File: config.mk
export PLATFORM = asap7
export DESIGN_NAME = toy_phy_reg_freelist
export DESIGN_NICKNAME = d
export VERILOG_FILES = /design/src/rtl/toy_pack.sv /design/src/rtl/toy_freelist_pick.sv /design/src/rtl/toy_phy_reg_freelist.sv
export SDC_FILE = /design/constraint.sdc
export NUM_CORES = 1
export LEC_CHECK = 0
export BUFFER_PORTS_ARGS = -buffer_cell BUFx4_ASAP7_75t_R
export CORE_AREA = 3 3 30.3 30.5
export CORNER = BC
export CTS_CLUSTER_DIAMETER = 8
export DETAILED_ROUTE_END_ITERATION = 16
export DIE_AREA = 0 0 33.3 33.5
export PLACE_DENSITY = 0.56
export RECOVER_POWER = 25
export SLEW_MARGIN = 20
export SYNTH_ARGS = -nofsm -noshare
export SYNTH_HDL_FRONTEND = slang
export SYNTH_HIERARCHICAL = 1
export SYNTH_MINIMUM_KEEP_SIZE = 0
export SYNTH_SLANG_ARGS = --single-unit
export TNS_END_PERCENT = 20
File: constraint.sdc
# times in ps, capacitances in fF
create_clock -name clk_i -period 1950 [get_ports clk_i]
set_clock_uncertainty 20 [all_clocks]
set_input_delay 0 -clock clk_i [delete_from_list [all_inputs] [get_ports clk_i]]
set_output_delay 0 -clock clk_i [all_outputs]
set_load 1 [all_outputs]
File: src/rtl/toy_pack.sv
// Shared constants and types for the physical register free list.
//   PHY_REG_NUM       number of physical registers in the class
//   ARCH_ENTRY_NUM    architectural registers; phy 0..ARCH_ENTRY_NUM-1 form the reset mapping
//   RENAME_CHANNEL    allocation ports per cycle
//   freelist_state_e  NORMAL / RECOVER (one-cycle offer blackout after a flush)
package toy_pack;

    localparam int PHY_REG_NUM      = 64;
    localparam int ARCH_ENTRY_NUM   = 32;
    localparam int RENAME_CHANNEL   = 4;
    localparam int PHY_REG_ID_WIDTH = $clog2(PHY_REG_NUM);
    localparam int FREE_CNT_WIDTH   = $clog2(PHY_REG_NUM + 1);

    // Ids above the reset mapping start out free.
    localparam logic [PHY_REG_NUM-1:0] RESET_FREE_MAP =
        {{(PHY_REG_NUM - ARCH_ENTRY_NUM){1'b1}}, {ARCH_ENTRY_NUM{1'b0}}};

    typedef enum logic {
        NORMAL  = 1'b0,
        RECOVER = 1'b1
    } freelist_state_e;

    function automatic logic [FREE_CNT_WIDTH-1:0] popcount(input logic [PHY_REG_NUM-1:0] v);
        logic [FREE_CNT_WIDTH-1:0] c;
        c = '0;
        for (int i = 0; i < PHY_REG_NUM; i++) begin
            c = c + FREE_CNT_WIDTH'(v[i]);
        end
        return c;
    endfunction

endpackage

File: src/rtl/toy_freelist_pick.sv
// Returns the NUM_PICK lowest set indices of a bitmap, lowest first.
// Cascaded find-first: each stage finds the lowest set bit of the bitmap
// left over by the previous stage, then masks it out for the next stage.
//   map_i  in   MAP_W              candidate bitmap
//   vld_o  out  NUM_PICK           pick k valid (compacted: fewer set bits -> upper picks 0)
//   id_o   out  NUM_PICK x ID_W    picked index per stage
module toy_freelist_pick #(
    parameter int MAP_W    = 64,
    parameter int NUM_PICK = 4,
    parameter int ID_W     = $clog2(MAP_W)
) (
    input  logic [MAP_W-1:0]                 map_i,
    output logic [NUM_PICK-1:0]              vld_o,
    output logic [NUM_PICK-1:0][ID_W-1:0]    id_o
);

    logic [MAP_W-1:0] rem;
    logic             found;

    always_comb begin
        rem   = map_i;
        vld_o = '0;
        id_o  = '0;
        found = 1'b0;
        for (int k = 0; k < NUM_PICK; k++) begin
            found = 1'b0;
            for (int i = 0; i < MAP_W; i++) begin
                if (rem[i] && !found) begin
                    found    = 1'b1;
                    vld_o[k] = 1'b1;
                    id_o[k]  = ID_W'(i);
                end
            end
            if (found) begin
                rem[id_o[k]] = 1'b0;
            end
        end
    end

endmodule

File: src/rtl/toy_phy_reg_freelist.sv
// Physical register free list for one register class.
// Offers up to RENAME_CHANNEL free phy ids per cycle to rename, absorbs the
// commit-side release / back-ref / release-comb bitmaps, and rebuilds the
// free set from the committed mapping on flush.
// Optional feature: define TOY_FREELIST_CHECK_EN to enable the sticky
// double-free detector and SVA checks; otherwise err_double_free_o is 0.
//   clk_i                 clock
//   rst_i                 synchronous reset, active-high (wins over flush and commit)
//   flush_i               pipeline flush
//   v_phy_release_i       commit: old mapping freed
//   v_phy_back_ref_i      commit: id became architecturally mapped
//   v_phy_release_comb_i  commit: id mapped and superseded in the same group
//   v_alloc_req_i         per-channel rename request (compacted)
//   v_alloc_vld_o         per-channel offer valid (compacted)
//   v_alloc_id_o          per-channel offered phy id
//   free_cnt_o            registered popcount of the free set
//   err_double_free_o     sticky double-free flag
module toy_phy_reg_freelist
    import toy_pack::*;
(
    input  logic                                             clk_i,
    input  logic                                             rst_i,
    input  logic                                             flush_i,
    input  logic [PHY_REG_NUM-1:0]                           v_phy_release_i,
    input  logic [PHY_REG_NUM-1:0]                           v_phy_back_ref_i,
    input  logic [PHY_REG_NUM-1:0]                           v_phy_release_comb_i,
    input  logic [RENAME_CHANNEL-1:0]                        v_alloc_req_i,
    output logic [RENAME_CHANNEL-1:0]                        v_alloc_vld_o,
    output logic [RENAME_CHANNEL-1:0][PHY_REG_ID_WIDTH-1:0]  v_alloc_id_o,
    output logic [FREE_CNT_WIDTH-1:0]                        free_cnt_o,
    output logic                                             err_double_free_o
);

    logic [PHY_REG_NUM-1:0]    free_q, free_d;
    logic [PHY_REG_NUM-1:0]    cmt_q, cmt_d;
    logic [PHY_REG_NUM-1:0]    taken;
    logic [FREE_CNT_WIDTH-1:0] cnt_q;
    freelist_state_e           state_q;
    logic [RENAME_CHANNEL-1:0] pick_vld;

    toy_freelist_pick #(
        .MAP_W    (PHY_REG_NUM),
        .NUM_PICK (RENAME_CHANNEL),
        .ID_W     (PHY_REG_ID_WIDTH)
    ) u_pick (
        .map_i (free_q),
        .vld_o (pick_vld),
        .id_o  (v_alloc_id_o)
    );

    // Offers are blanked while the free set is being rebuilt and while reset
    // is applied, so nothing can be handed out from stale state.
    assign v_alloc_vld_o = (state_q == NORMAL && !rst_i) ? pick_vld : '0;
    assign free_cnt_o    = cnt_q;

    // Ids handed out this cycle; a flush discards the handshakes.
    always_comb begin
        taken = '0;
        if (!flush_i) begin
            for (int ch = 0; ch < RENAME_CHANNEL; ch++) begin
                if (v_alloc_req_i[ch] && v_alloc_vld_o[ch]) begin
                    taken[v_alloc_id_o[ch]] = 1'b1;
                end
            end
        end
    end

    always_comb begin
        cmt_d = (cmt_q & ~v_phy_release_i) | (v_phy_back_ref_i & ~v_phy_release_comb_i);
        if (flush_i) begin
            // Everything not architecturally mapped after this commit is free.
            free_d = ~cmt_d;
        end else begin
            free_d = (free_q & ~taken) | v_phy_release_i | v_phy_release_comb_i;
        end
    end

    always_ff @(posedge clk_i) begin
        if (rst_i) begin
            free_q  <= RESET_FREE_MAP;
            cmt_q   <= ~RESET_FREE_MAP;
            cnt_q   <= FREE_CNT_WIDTH'(PHY_REG_NUM - ARCH_ENTRY_NUM);
            state_q <= NORMAL;
        end else begin
            free_q <= free_d;
            cmt_q  <= cmt_d;
            cnt_q  <= popcount(free_d);
            case (state_q)
                NORMAL:  state_q <= flush_i ? RECOVER : NORMAL;
                RECOVER: state_q <= flush_i ? RECOVER : NORMAL;
                default: state_q <= NORMAL;
            endcase
        end
    end

`ifdef TOY_FREELIST_CHECK_EN
    logic err_q;

    always_ff @(posedge clk_i) begin
        if (rst_i) begin
            err_q <= 1'b0;
        end else if (|(((v_phy_release_i | v_phy_release_comb_i) & free_q) |
                       (v_phy_release_i & v_phy_release_comb_i))) begin
            err_q <= 1'b1;
        end
    end

    assign err_double_free_o = err_q;

    a_req_compact: assert property (@(posedge clk_i) disable iff (rst_i)
        ((v_alloc_req_i >> 1) & ~v_alloc_req_i) == '0);
    a_cnt_match: assert property (@(posedge clk_i) disable iff (rst_i)
        cnt_q == popcount(free_q));
`else
    assign err_double_free_o = 1'b0;
`endif

endmodule

==> results by group, run 1 <==
Route
  • Avg WL per Cell: 3.025 um
  • Routed Wire Length: 10.52 mm
  • Highest Signal Layer: M7
  • Drt first pass iters: 5
  • Via count: 28,140
  • Drt drc: 0
  • Antenna viol nets, final: 0
  • Vias/cell: 8.097
  • M4 routed WL: 1.557 mm
  • WL M3: 4.984 mm
  • Wl on M2: 3.315 mm
  • Initial DRC Count: 734

Clocking
  • Longest Clk Path Bufs: 2
  • Num CTS Buffers: 17
  • Sink Count: 136
  • CTS resizes: 0
  • Clock root cell: BUFx8
  • CTS H-tree lvls: 4
  • Clk Latency, worst-skew pair: 68 ps
  • CTS tree: built
  • Clk slew on worst S/H paths: 11 ps

Worst setup path
  • Most frequent cell on the critical path: FAx1
  • Worst EP arrival: 1611 ps
  • CP Launch Type: flop
  • Critical path fanouts, max: 32
  • CP max stage delay: 84 ps
  • Endpoint type of the worst setup path: flop
  • Crit Path Class: reg2reg
  • Critical path's slowest cell: OR4x1
  • CP required: 1984 ps

Synth
  • FF+latch count, synth: 136
  • Synth cell types: 50
  • Post-synthesis simple-gate area fraction: 0.3433
  • XOR/XNOR Fraction of Synth Area: 0.01619
  • FFs w/ async S/R, synth: 0
  • Seq/Total Area, Yosys: 0.1540
  • Area share of fa/ha/maj cells after synthesis: 0.05968
  • Post-synth top flop: DFFHQNx1
  • Yosys Warn Count: 33
  • Synthesized instance count: 2,397
  • Syn Nets: 2,652
  • Largest family of logic cells by synthesized area: simple AND/OR/NAND/NOR gates
  • Post-synthesis compound-gate area fraction: 0.3111
  • Cell Area, Synth: 257.5 um2
  • Syn Area/Cell: 0.1074 um2

Die
  • Die Ht: 33.50 um
  • I/O pins: 235
  • Initial core utilization: 0.3497
  • Core Area: 736.3 um2
  • Area of the die: 0.001116 mm2
  • Die width: 33.30 um
  • Num rows: 100

Timing
  • Fin crit share: 0.8086
  • Final setup TNS: 0 ps
  • Worst slew pin tran: 260.9 ps
  • Final setup fails: 0
  • Slew headroom: 0.1847
  • Final Hold Fails: 0
  • FMAX: 634.2 MHz
  • Fin crit period: 1577 ps
  • Pins over their slew limit: 0
  • Hold_ws: 0.04366 ps
  • RSZ-0062 raised after global routing: false

Status
  • Outcome: completed

Global route
  • Grt total ovfl: 0
  • Global-route wire length before repair: 14.47 mm
  • Largest net degree at the start of global routing: 89
  • Vias in the first global route: 24,460
  • All-Layer GR Usage: 0.1048

Finish
  • Fillers: 3,735
  • # diodes: 0
  • Final Util: 0.4569
  • P&R area growth vs syn: 30.65%
  • Non-filler instance count after layout: 3,476
  • Seq. cell area: 39.66 um2
  • Multi-input gate area: 188.0 um2
  • Share of layout cells above drive strength 1: 0.4691
  • Layout Nets: 3,467

Place
  • Placed Instances: 2,737
  • Hpwl dp: 7.940 mm
  • GPL Wtd Cong: 0.6535
  • Port bufs: 233

Min path
  • Min-Delay Path Class: in2reg

Run
  • Maxcap violations: 0

Power and ir drop
  • Leak: 222.9 nW
  • Worst IR Drop VDD: 3.959 mV
  • Total Power: 1.158 mW
  • Pwr Density: 3441 mW/mm2
cells in the mapped netlist (all sizes together) (26+ instances only):
library cell,number,area share
NAND2,71,0.024
AO32,91,0.041
NOR2,95,0.032
AND3,155,0.053
INV,407,0.069
BUF,147,0.046
OR4,98,0.039
OR2,135,0.046
AO221,47,0.027
OAI22,62,0.035
OA21,101,0.040
MAJ,30,0.015
OA31,26,0.022
AND4,27,0.011
OR3,194,0.066
OA211,42,0.019
AO21,117,0.040
AND2,127,0.044
AOI21,32,0.014
DFFHQN,136,0.15
FA,56,0.044
AOI22,43,0.024
per-stage QoR:
| step | setup slack, ps | instance area (um2) |
|---|---|---|
| after floorplan | 662.1 | 257.5 |
| after global placement | 417.3 | 276.9 |
| after detailed placement | 401.4 | 276.9 |
| after CTS | 400.4 | 325.3 |
| after global routing | 331.6 | 336.4 |
| final | 373.2 | 336.4 |
cells in the final DEF (no fill, tap or decap), types with 5 or more instances in the layout:
cell,count
OA21x2,101
DFFHQNx1,136
AOI21x1,32
INVx1,406
OA211x2,42
OA33x2,11
MAJx2,30
OAI21x1,20
BUFx16f,16
AND3x1,155
BUFx2,709
NOR2x1,95
OR5x1,21
OR2x2,135
FAx1,56
AO33x2,5
XNOR2x2,13
AO31x2,5
AO21x1,117
NOR3x1,13
AOI211x1,11
AO22x1,5
OR4x1,98
OAI22x1,62
AND5x1,14
AO221x1,47
BUFx4,233
AO211x2,9
AND4x1,19
OA31x2,26
XOR2x2,13
AO32x1,91
AND2x2,123
OR3x1,192
NAND2x1,70
AOI22x1,43
AND4x2,8
final cells by class:
| cell class | instances | area share |
|---|---|---|
| Multi-Input combinational cell | 1706 | 0.5590 |
| Sequential cell | 136 | 0.1179 |
| Timing Repair Buffer | 943 | 0.2246 |
| Tie cell | 1 | 0.0001300 |
| Tap cell | 251 | 0.02176 |
| Inverter | 407 | 0.05296 |
| Clock inverter | 12 | 0.005678 |
| Clock buffer | 20 | 0.01799 |
final timing paths:
| kind | from | endpoint | slack, ps | depth (start not counted) |
|---|---|---|---|---|
| setup reg to reg | free_q[2]$_SDFF_PP0_ | free_cnt_o[4]$_SDFF_PP0_ | 373 | 44 |
| hold reg to reg | free_q[8]$_SDFF_PP0_ | free_q[8]$_SDFF_PP0_ | 53 | 3 |
| hold / removal | v_phy_back_ref_i[15] | cmt_q[15]$_SDFF_PP1_ | 0.04 | 8 |
| setup / recovery | free_q[2]$_SDFF_PP0_ | free_cnt_o[4]$_SDFF_PP0_ | 373 | 44 |
critical path: cells and delay by family, from the launching register on:
family / cells / cell delay (ps)
buffers and inverters: 9 / 155
DFF: 1 / 44
AOI/OAI and AO/OA: 5 / 122
and+or+nand+nor: 15 / 688
xor gates and xnor gates: 2 / 51
adders and majority gates: 13 / 453
cells by family (layout without fill, tap and decap cells):
logic type	count (synthesis)	in the layout
other	1	1
DFF	136	136
and+or+nand+nor	956	956
xor gates and xnor gates	26	26
buffers and inverters	554	1382
adders and majority gates	86	86
AOI/OAI and AO/OA	638	638
registers in the layout (all words and copies together), names as in the netlist:
| register | count |
|---|---|
| free_cnt_o | 7 |
| cmt_q | 64 |
| state_q | 1 |
| free_q | 64 |
power by group:
group          total (mW)  internal [mW]  switching (mW)
Clock               0.156         0.0949          0.0607
Combinational       0.866          0.407           0.459
Sequential          0.136          0.131         0.00556
Total                1.16          0.632           0.525
routing by layer:
| metal | vias up | global-route usage |
|---|---|---|
| M1 | 10110 | - |
| M2 | 15010 | 0.2097 |
| M3 | 2557 | 0.2068 |
| M4 | 437 | 0.05415 |
| M5 | 26 | 0.03962 |
| M6 | 8 | 0.0002158 |
| M7 | - | 0.003049 |
repair_timing:
action | in CTS | in global routing
endpoints found under the hold margin | 133 | 71
hold buffers | 555 | 152
setup buffers | 0 | 0
No activity file was read; power rests on OpenSTA's default activity.
==> run 2: changes to the inputs <==
clock period = 1570 ps   (was 1950 ps; I/O delays follow)
==> run 2 against run 1 <==
Effect of this change: the flow now finishes with violations (hold timing); sequential share of layout area is essentially flat; register-to-register slack lost 320 ps; worst setup slack lost 320 ps; count of clock-buffer cells in the layout grew 1; hold slack lost 3.7 ps; combinational power grew 24%; critical path type unchanged; fmax grew 3.6%; sequential power grew 24%; flip-flop and latch count is the same.
==> results by group, run 2 (synthesized netlist as in run 1, its figures left out) <==
Die
  • Die Ht: 33.50 um (unchanged)
  • I/O pins: 235 (unchanged)
  • Num rows: 100 (unchanged)
  • Die width: 33.30 um (unchanged)
  • Core Area: 736.3 um2 (unchanged)
  • Area of the die: 0.001116 mm2 (unchanged)
  • Initial core utilization: 0.3497 (unchanged)

Route
  • Via count: 28,080 (was 28,140)
  • Initial DRC Count: 736 (was 734)
  • Routed Wire Length: 10.41 mm (was 10.52 mm)
  • Drt first pass iters: 4 (was 5)
  • Vias/cell: 8.069 (was 8.097)
  • M4 routed WL: 1.393 mm (was 1.557 mm)
  • Avg WL per Cell: 2.991 um (was 3.025 um)
  • Antenna viol nets, final: 0 (unchanged)
  • Wl on M2: 3.458 mm (was 3.315 mm)
  • WL M3: 4.947 mm (was 4.984 mm)
  • Drt drc: 0 (unchanged)

Timing
  • Fin crit share: 0.9691 (was 0.8086)
  • Worst slew pin tran: 239.3 ps (was 260.9 ps)
  • RSZ-0062 raised after global routing: false (unchanged)
  • Final setup TNS: 0 ps (unchanged)
  • Slew headroom: 0.2523 (was 0.1847)
  • FMAX: 657.2 MHz (was 634.2 MHz)
  • Final Hold Fails: 2 (was 0)
  • Hold_ws: -3.616 ps (was 0.04366 ps)
  • Fin crit period: 1522 ps (was 1577 ps)
  • Pins over their slew limit: 0 (unchanged)
  • Final setup fails: 0 (unchanged)

Finish
  • Share of layout cells above drive strength 1: 0.4698 (was 0.4691)
  • P&R area growth vs syn: 30.56% (was 30.65%)
  • Commonest non-fill, non-tap cell in the layout: BUFx2 (unchanged)
  • Non-filler instance count after layout: 3,480 (was 3,476)
  • Final Util: 0.4566 (was 0.4569)
  • Most frequent cells in the layout: BUFx2, INVx1, BUFx4, OR3x1, AND3x1 (unchanged)
  • # diodes: 0 (unchanged)
  • Layout Nets: 3,471 (was 3,467)

Clocking
  • Clk Latency, worst-skew pair: 69 ps (was 68 ps)
  • Clk slew on worst S/H paths: 11 ps (about the same)
  • Setup bufs post-CTS: 0 (unchanged)
  • CTS tree: built (unchanged)
  • Num CTS Buffers: 17 (unchanged)
  • Longest Clk Path Bufs: 2 (unchanged)
  • Sink Count: 136 (unchanged)
  • CTS H-tree lvls: 4 (unchanged)
  • Clock root cell: BUFx8 (unchanged)

Global route
  • All-Layer GR Usage: 0.1038 (was 0.1048)
  • Global-route wire length before repair: 14.32 mm (was 14.47 mm)
  • Grt total ovfl: 0 (unchanged)
  • Vias in the first global route: 23,860 (was 24,460)
  • Largest net degree at the start of global routing: 87 (was 89)

Place
  • Placed Instances: 2,739 (was 2,737)
  • Hpwl dp: 7.907 mm (was 7.940 mm)
  • GPL Wtd Cong: 0.6535 (unchanged)
  • Port bufs: 233 (unchanged)

Worst setup path
  • CP max stage delay: 71 ps (was 84 ps)
  • Worst EP arrival: 1553 ps (was 1611 ps)
  • CP Launch Type: flop (unchanged)
  • Largest delay share family, worst path: simple AND/OR/NAND/NOR gates (unchanged)
  • Buf/Inv on CP: 9 (unchanged)
  • Critical path's slowest cell: OR4x1 (unchanged)
  • Most frequent cell on the critical path: FAx1 (unchanged)
  • Critical path fanouts, max: 17 (was 32)
  • Endpoint type of the worst setup path: flop (unchanged)
  • Crit Path Class: reg2reg (unchanged)
  • CP required: 1602 ps (was 1984 ps)

Power and ir drop
  • Leak: 223.2 nW (was 222.9 nW)
  • Pwr Density: 4258 mW/mm2 (was 3441 mW/mm2)
  • Worst IR Drop VDD: 4.660 mV (was 3.959 mV)

Status
  • Outcome: complete, but fails checks (was completed)
  • Failing checks: hold timing

Min path
  • Min-Delay Path Class: in2reg (unchanged)

Run
  • Maxcap violations: 0 (unchanged)
==> run 2: area by class of cell <==
cell class                 instances  area, um2
timing repair buffer             947      75.89
sequential                       136      39.66
tie                                1    0.04374
multi-input combinational       1706      188.0
fill                            3730      400.1
tap                              251      7.319
inverter                         407      17.82
clock buffer                      21      6.167
clock inverter                    11      1.239
==> run 2: final timing paths <==
path              slack, ps                  endpoint  cells past startpoint                     start
setup / recovery         48  free_cnt_o[4]$_SDFF_PP0_                     44      free_q[2]$_SDFF_PP0_
hold / removal           -4     free_q[49]$_SDFF_PP1_                      6  v_phy_release_comb_i[49]
setup reg to reg         48  free_cnt_o[4]$_SDFF_PP0_                     44      free_q[2]$_SDFF_PP0_
hold reg to reg          52      free_q[8]$_SDFF_PP0_                      3      free_q[8]$_SDFF_PP0_
==> run 2: power breakdown <==
group | total [mW] | internal [mW] | switching (mW)
Sequential | 0.169 | 0.162 | 0.00679
Clock | 0.190 | 0.118 | 0.0723
Combinational | 1.07 | 0.505 | 0.567
==> run 2: timing repair <==
action / 4_1_cts / 5_1_grt
hold endpoints to repair: 133 / 78
gates resized for setup: 0 / 0
hold buffers: 555 / 154
==> run 2: metrics by stage <==
stage	setup WS, ps	power, mW	hold slack (ps)	cell area [um2]
finish	48.47	1.431	-3.616	336.2
global route	7.571	1.485	0.005926	336.2
CTS	69.60	1.425	-48.79	325.0
detailed placement	70.76	1.199	6.917	277.1
global placement	85.58	1.194	6.729	277.1
floorplan	282.1	1.088	-12.06	257.5
==> run 2: routing by layer <==
layer / global-route usage / share of wire
M7: 0 / 0
M6: 0 / 0
M5: 0.03895 / 0.058
M4: 0.04344 / 0.13
M3: 0.2072 / 0.48
M2: 0.2164 / 0.33
==> run 2: worst reg2reg max path, delay by kind of cell, from the launching register on <==
| family | cells | stage delay (ps) |
|---|---|---|
| adders and majority gates | 12 | 427 |
| xor gates and xnor gates | 2 | 51 |
| buffers and inverters | 9 | 162 |
| and+or+nand+nor | 16 | 680 |
| DFF | 1 | 45 |
| AOI/OAI and AO/OA | 5 | 126 |
==> run 3: changes to the inputs <==
CORE_AREA = 1 1 28.3 28.5   (was 3 3 30.3 30.5)
DIE_AREA = 0 0 29.3 29.5   (was 0 0 33.3 33.5)
==> run 3 against run 2 <==
Effect of this change: die area fell by 23%; largest cell class unchanged; critical endpoint unchanged; clock power rose by 4%; the run still ends with hold timing unresolved; flip-flop and latch count did not move.
==> results by group, run 3 (synthesized netlist as in run 1, its figures left out) <==
Min path
  • Min-Delay Path Class: in2reg (unchanged)
  • HP Start: v_phy_release_comb_i[44] (was v_phy_release_comb_i[49])
  • Worst hold endpoint: free_q[44]$_SDFF_PP1_ (was free_q[49]$_SDFF_PP1_)
  • Hold Crit Depth: 7 (was 6)

Finish
  • Most frequent cells in the layout: BUFx2, INVx1, BUFx4, OR3x1, AND3x1 (unchanged)
  • Commonest non-fill, non-tap cell in the layout: BUFx2 (unchanged)
  • P&R area growth vs syn: 30.53% (was 30.56%)
  • # diodes: 0 (unchanged)
  • Fillers: 3,720 (was 3,730)
  • Share of layout cells above drive strength 1: 0.4665 (was 0.4698)
  • Layout Nets: 3,453 (was 3,471)

Route
  • Drt first pass iters: 4 (unchanged)
  • Antenna viol nets, final: 0 (unchanged)
  • Via count: 27,780 (was 28,080)
  • Wl on M2: 3.386 mm (was 3.458 mm)
  • M4 routed WL: 1.057 mm (was 1.393 mm)
  • Initial DRC Count: 853 (was 736)
  • Drt drc: 0 (unchanged)
  • WL M3: 4.942 mm (was 4.947 mm)
  • Routed Wire Length: 9.872 mm (was 10.41 mm)
  • Avg WL per Cell: 2.850 um (was 2.991 um)
  • Vias/cell: 8.018 (was 8.069)

Die
  • Area of the die: 864.4 um2 (was 0.001116 mm2)
  • Die Ht: 29.50 um (was 33.50 um)
  • I/O pins: 235 (unchanged)
  • Initial core utilization: 0.3462 (was 0.3497)
  • Num rows: 101 (was 100)
  • Core Area: 743.7 um2 (was 736.3 um2)
  • Die width: 29.30 um (was 33.30 um)

Timing
  • Final setup fails: 0 (unchanged)
  • Fin crit period: 1513 ps (was 1522 ps)
  • Final Hold Fails: 5 (was 2)
  • RSZ-0062 raised after global routing: false (unchanged)
  • Fin crit share: 0.9637 (was 0.9691)
  • Pins over their slew limit: 0 (unchanged)
  • FMAX: 661.0 MHz (was 657.2 MHz)
  • Slew headroom: 0.2474 (was 0.2523)
  • Setup ws final: 57.04 ps (was 48.47 ps)
  • Worst slew pin tran: 240.8 ps (was 239.3 ps)
  • Final setup TNS: 0 ps (unchanged)
  • Hold_ws: -1.989 ps (was -3.616 ps)

Clocking
  • Sink Count: 136 (unchanged)
  • Clk slew on worst S/H paths: 11 ps (about the same)
  • CTS H-tree lvls: 4 (unchanged)
  • Setup bufs post-CTS: 0 (unchanged)
  • CTS tree: built (unchanged)
  • Clk Latency, worst-skew pair: 68 ps (was 69 ps)
  • Clock root cell: BUFx8 (unchanged)
  • Num CTS Buffers: 17 (unchanged)
  • Longest Clk Path Bufs: 2 (unchanged)

Place
  • Hpwl dp: 7.345 mm (was 7.907 mm)
  • GPL Wtd Cong: 0.6833 (was 0.6535)
  • Pre-CTS WS: 83.84 ps (was 70.76 ps)
  • Port bufs: 233 (unchanged)

Global route
  • All-Layer GR Usage: 0.1286 (was 0.1038)
  • Vias in the first global route: 24,210 (was 23,860)
  • Global-route wire length before repair: 13.79 mm (was 14.32 mm)
  • Grt total ovfl: 0 (unchanged)
  • Largest net degree at the start of global routing: 83 (was 87)

Worst setup path
  • CP required: 1604 ps (was 1602 ps)
  • Crit Path Class: reg2reg (unchanged)
  • Most frequent cell on the critical path: FAx1 (unchanged)
  • Reg2reg start: free_q[2]$_SDFF_PP0_ (unchanged)
  • Critical path fanouts, max: 17 (unchanged)
  • Worst EP arrival: 1547 ps (was 1553 ps)
  • Worst R2R Path Depth: 45 (was 44)
  • Endpoint type of the worst setup path: flop (unchanged)
  • CP max stage delay: 69 ps (was 71 ps)
  • Reg2Reg Setup Slack: 57 ps (was 48 ps)
  • R2r endpoint: free_cnt_o[4]$_SDFF_PP0_ (unchanged)
  • Critical path's slowest cell: OR4x1 (unchanged)
  • CP Launch Type: flop (unchanged)

Power and ir drop
  • Pwr Density: 4287 mW/mm2 (was 4258 mW/mm2)
  • Leak: 222.3 nW (was 223.2 nW)
  • Worst IR Drop VDD: 5.445 mV (was 4.660 mV)

Status
  • Failing checks: hold timing (unchanged)
  • Outcome: complete, but fails checks (unchanged)

Run
  • Maxcap violations: 0 (unchanged)
==> run 3: cell count changes in the layout (fill, tap and decap cells not counted), sizes merged <==
cell and delta:
CKINVDC +4, BUF -19, INV -3
==> run 3: worst max-delay path by stage <==
| stage | startpoint | to | cells past startpoint |
|---|---|---|---|
| finish | free_q[2]$_SDFF_PP0_ | free_cnt_o[4]$_SDFF_PP0_ | 45 |
| global route | free_q[2]$_SDFF_PP0_ | free_cnt_o[4]$_SDFF_PP0_ | 45 |
| CTS | free_q[2]$_SDFF_PP0_ | free_cnt_o[4]$_SDFF_PP0_ | 45 |
| detailed placement | free_q[2]$_SDFF_PP0_ | free_cnt_o[4]$_SDFF_PP0_ | 45 |
| global placement | free_q[2]$_SDFF_PP0_ | free_cnt_o[4]$_SDFF_PP0_ | 45 |
| floorplan | free_q[2]$_SDFF_PP0_ | free_cnt_o[4]$_SDFF_PP0_ | 53 |
==> run 3: per-layer routing <==
| metal | GRT usage | vias to the layer above | share of wire |
|---|---|---|---|
| M6 | 0 | 2 | 0.00030 |
| M5 | 0.03804 | 14 | 0.049 |
| M1 | - | 10080 | - |
| M2 | 0.2796 | 14840 | 0.34 |
| M3 | 0.2713 | 2425 | 0.50 |
| M7 | 0 | - | 0 |
| M4 | 0.03474 | 414 | 0.11 |
==> run 3: final cells by class <==
class | instances | area (um2) | share of cell area
Timing Repair Buffer | 929 | 74.66 | 0.2222
Clock inverter | 12 | 2.260 | 0.006724
Clock buffer | 20 | 6.255 | 0.01861
Inverter | 407 | 17.80 | 0.05297
Tap cell | 253 | 7.377 | 0.02195
Tie cell | 1 | 0.04374 | 0.0001301
Multi-Input combinational cell | 1706 | 188.0 | 0.5595
Sequential cell | 136 | 39.66 | 0.1180
==> run 3: repair_timing <==
action	CTS	global route
endpoints found under the hold margin	133	71
resized for setup	0	0
hold buffers	557	133
==> run 3: per-stage QoR <==
stage	hold WS [ps]	total power [mW]	area [um2]	util	std cells
final	-1.989	1.441	336.1	0.4520	3464
after global routing	-0.4605	1.494	336.1	0.4520	3464
after global placement	6.554	1.195	277.3	0.3729	2742
after CTS	-46.34	1.434	326.4	0.4389	3331
after floorplan	-12.06	1.088	257.5	-	2397
after detailed placement	6.527	1.199	277.3	0.3729	2742
==> run 3: power by group <==
part | leakage [nW] | internal [mW] | switching, mW | total (mW)
registers | 20.0 | 0.162 | 0.00691 | 0.169
logic | 195 | 0.504 | 0.570 | 1.07
clock network | 7.29 | 0.122 | 0.0755 | 0.197
total | 222 | 0.788 | 0.652 | 1.44
==> run 3: worst max-delay path, delay by kind of cell (launching register included) <==
kind / cells / cell delay (ps)
XOR/XNOR: 2 / 51
AND/OR/NAND/NOR: 15 / 602
buffers and inverters: 10 / 180
flip-flops: 1 / 44
adder cells (fa/ha/maj): 13 / 474
AO/OA/AOI/OAI: 5 / 106
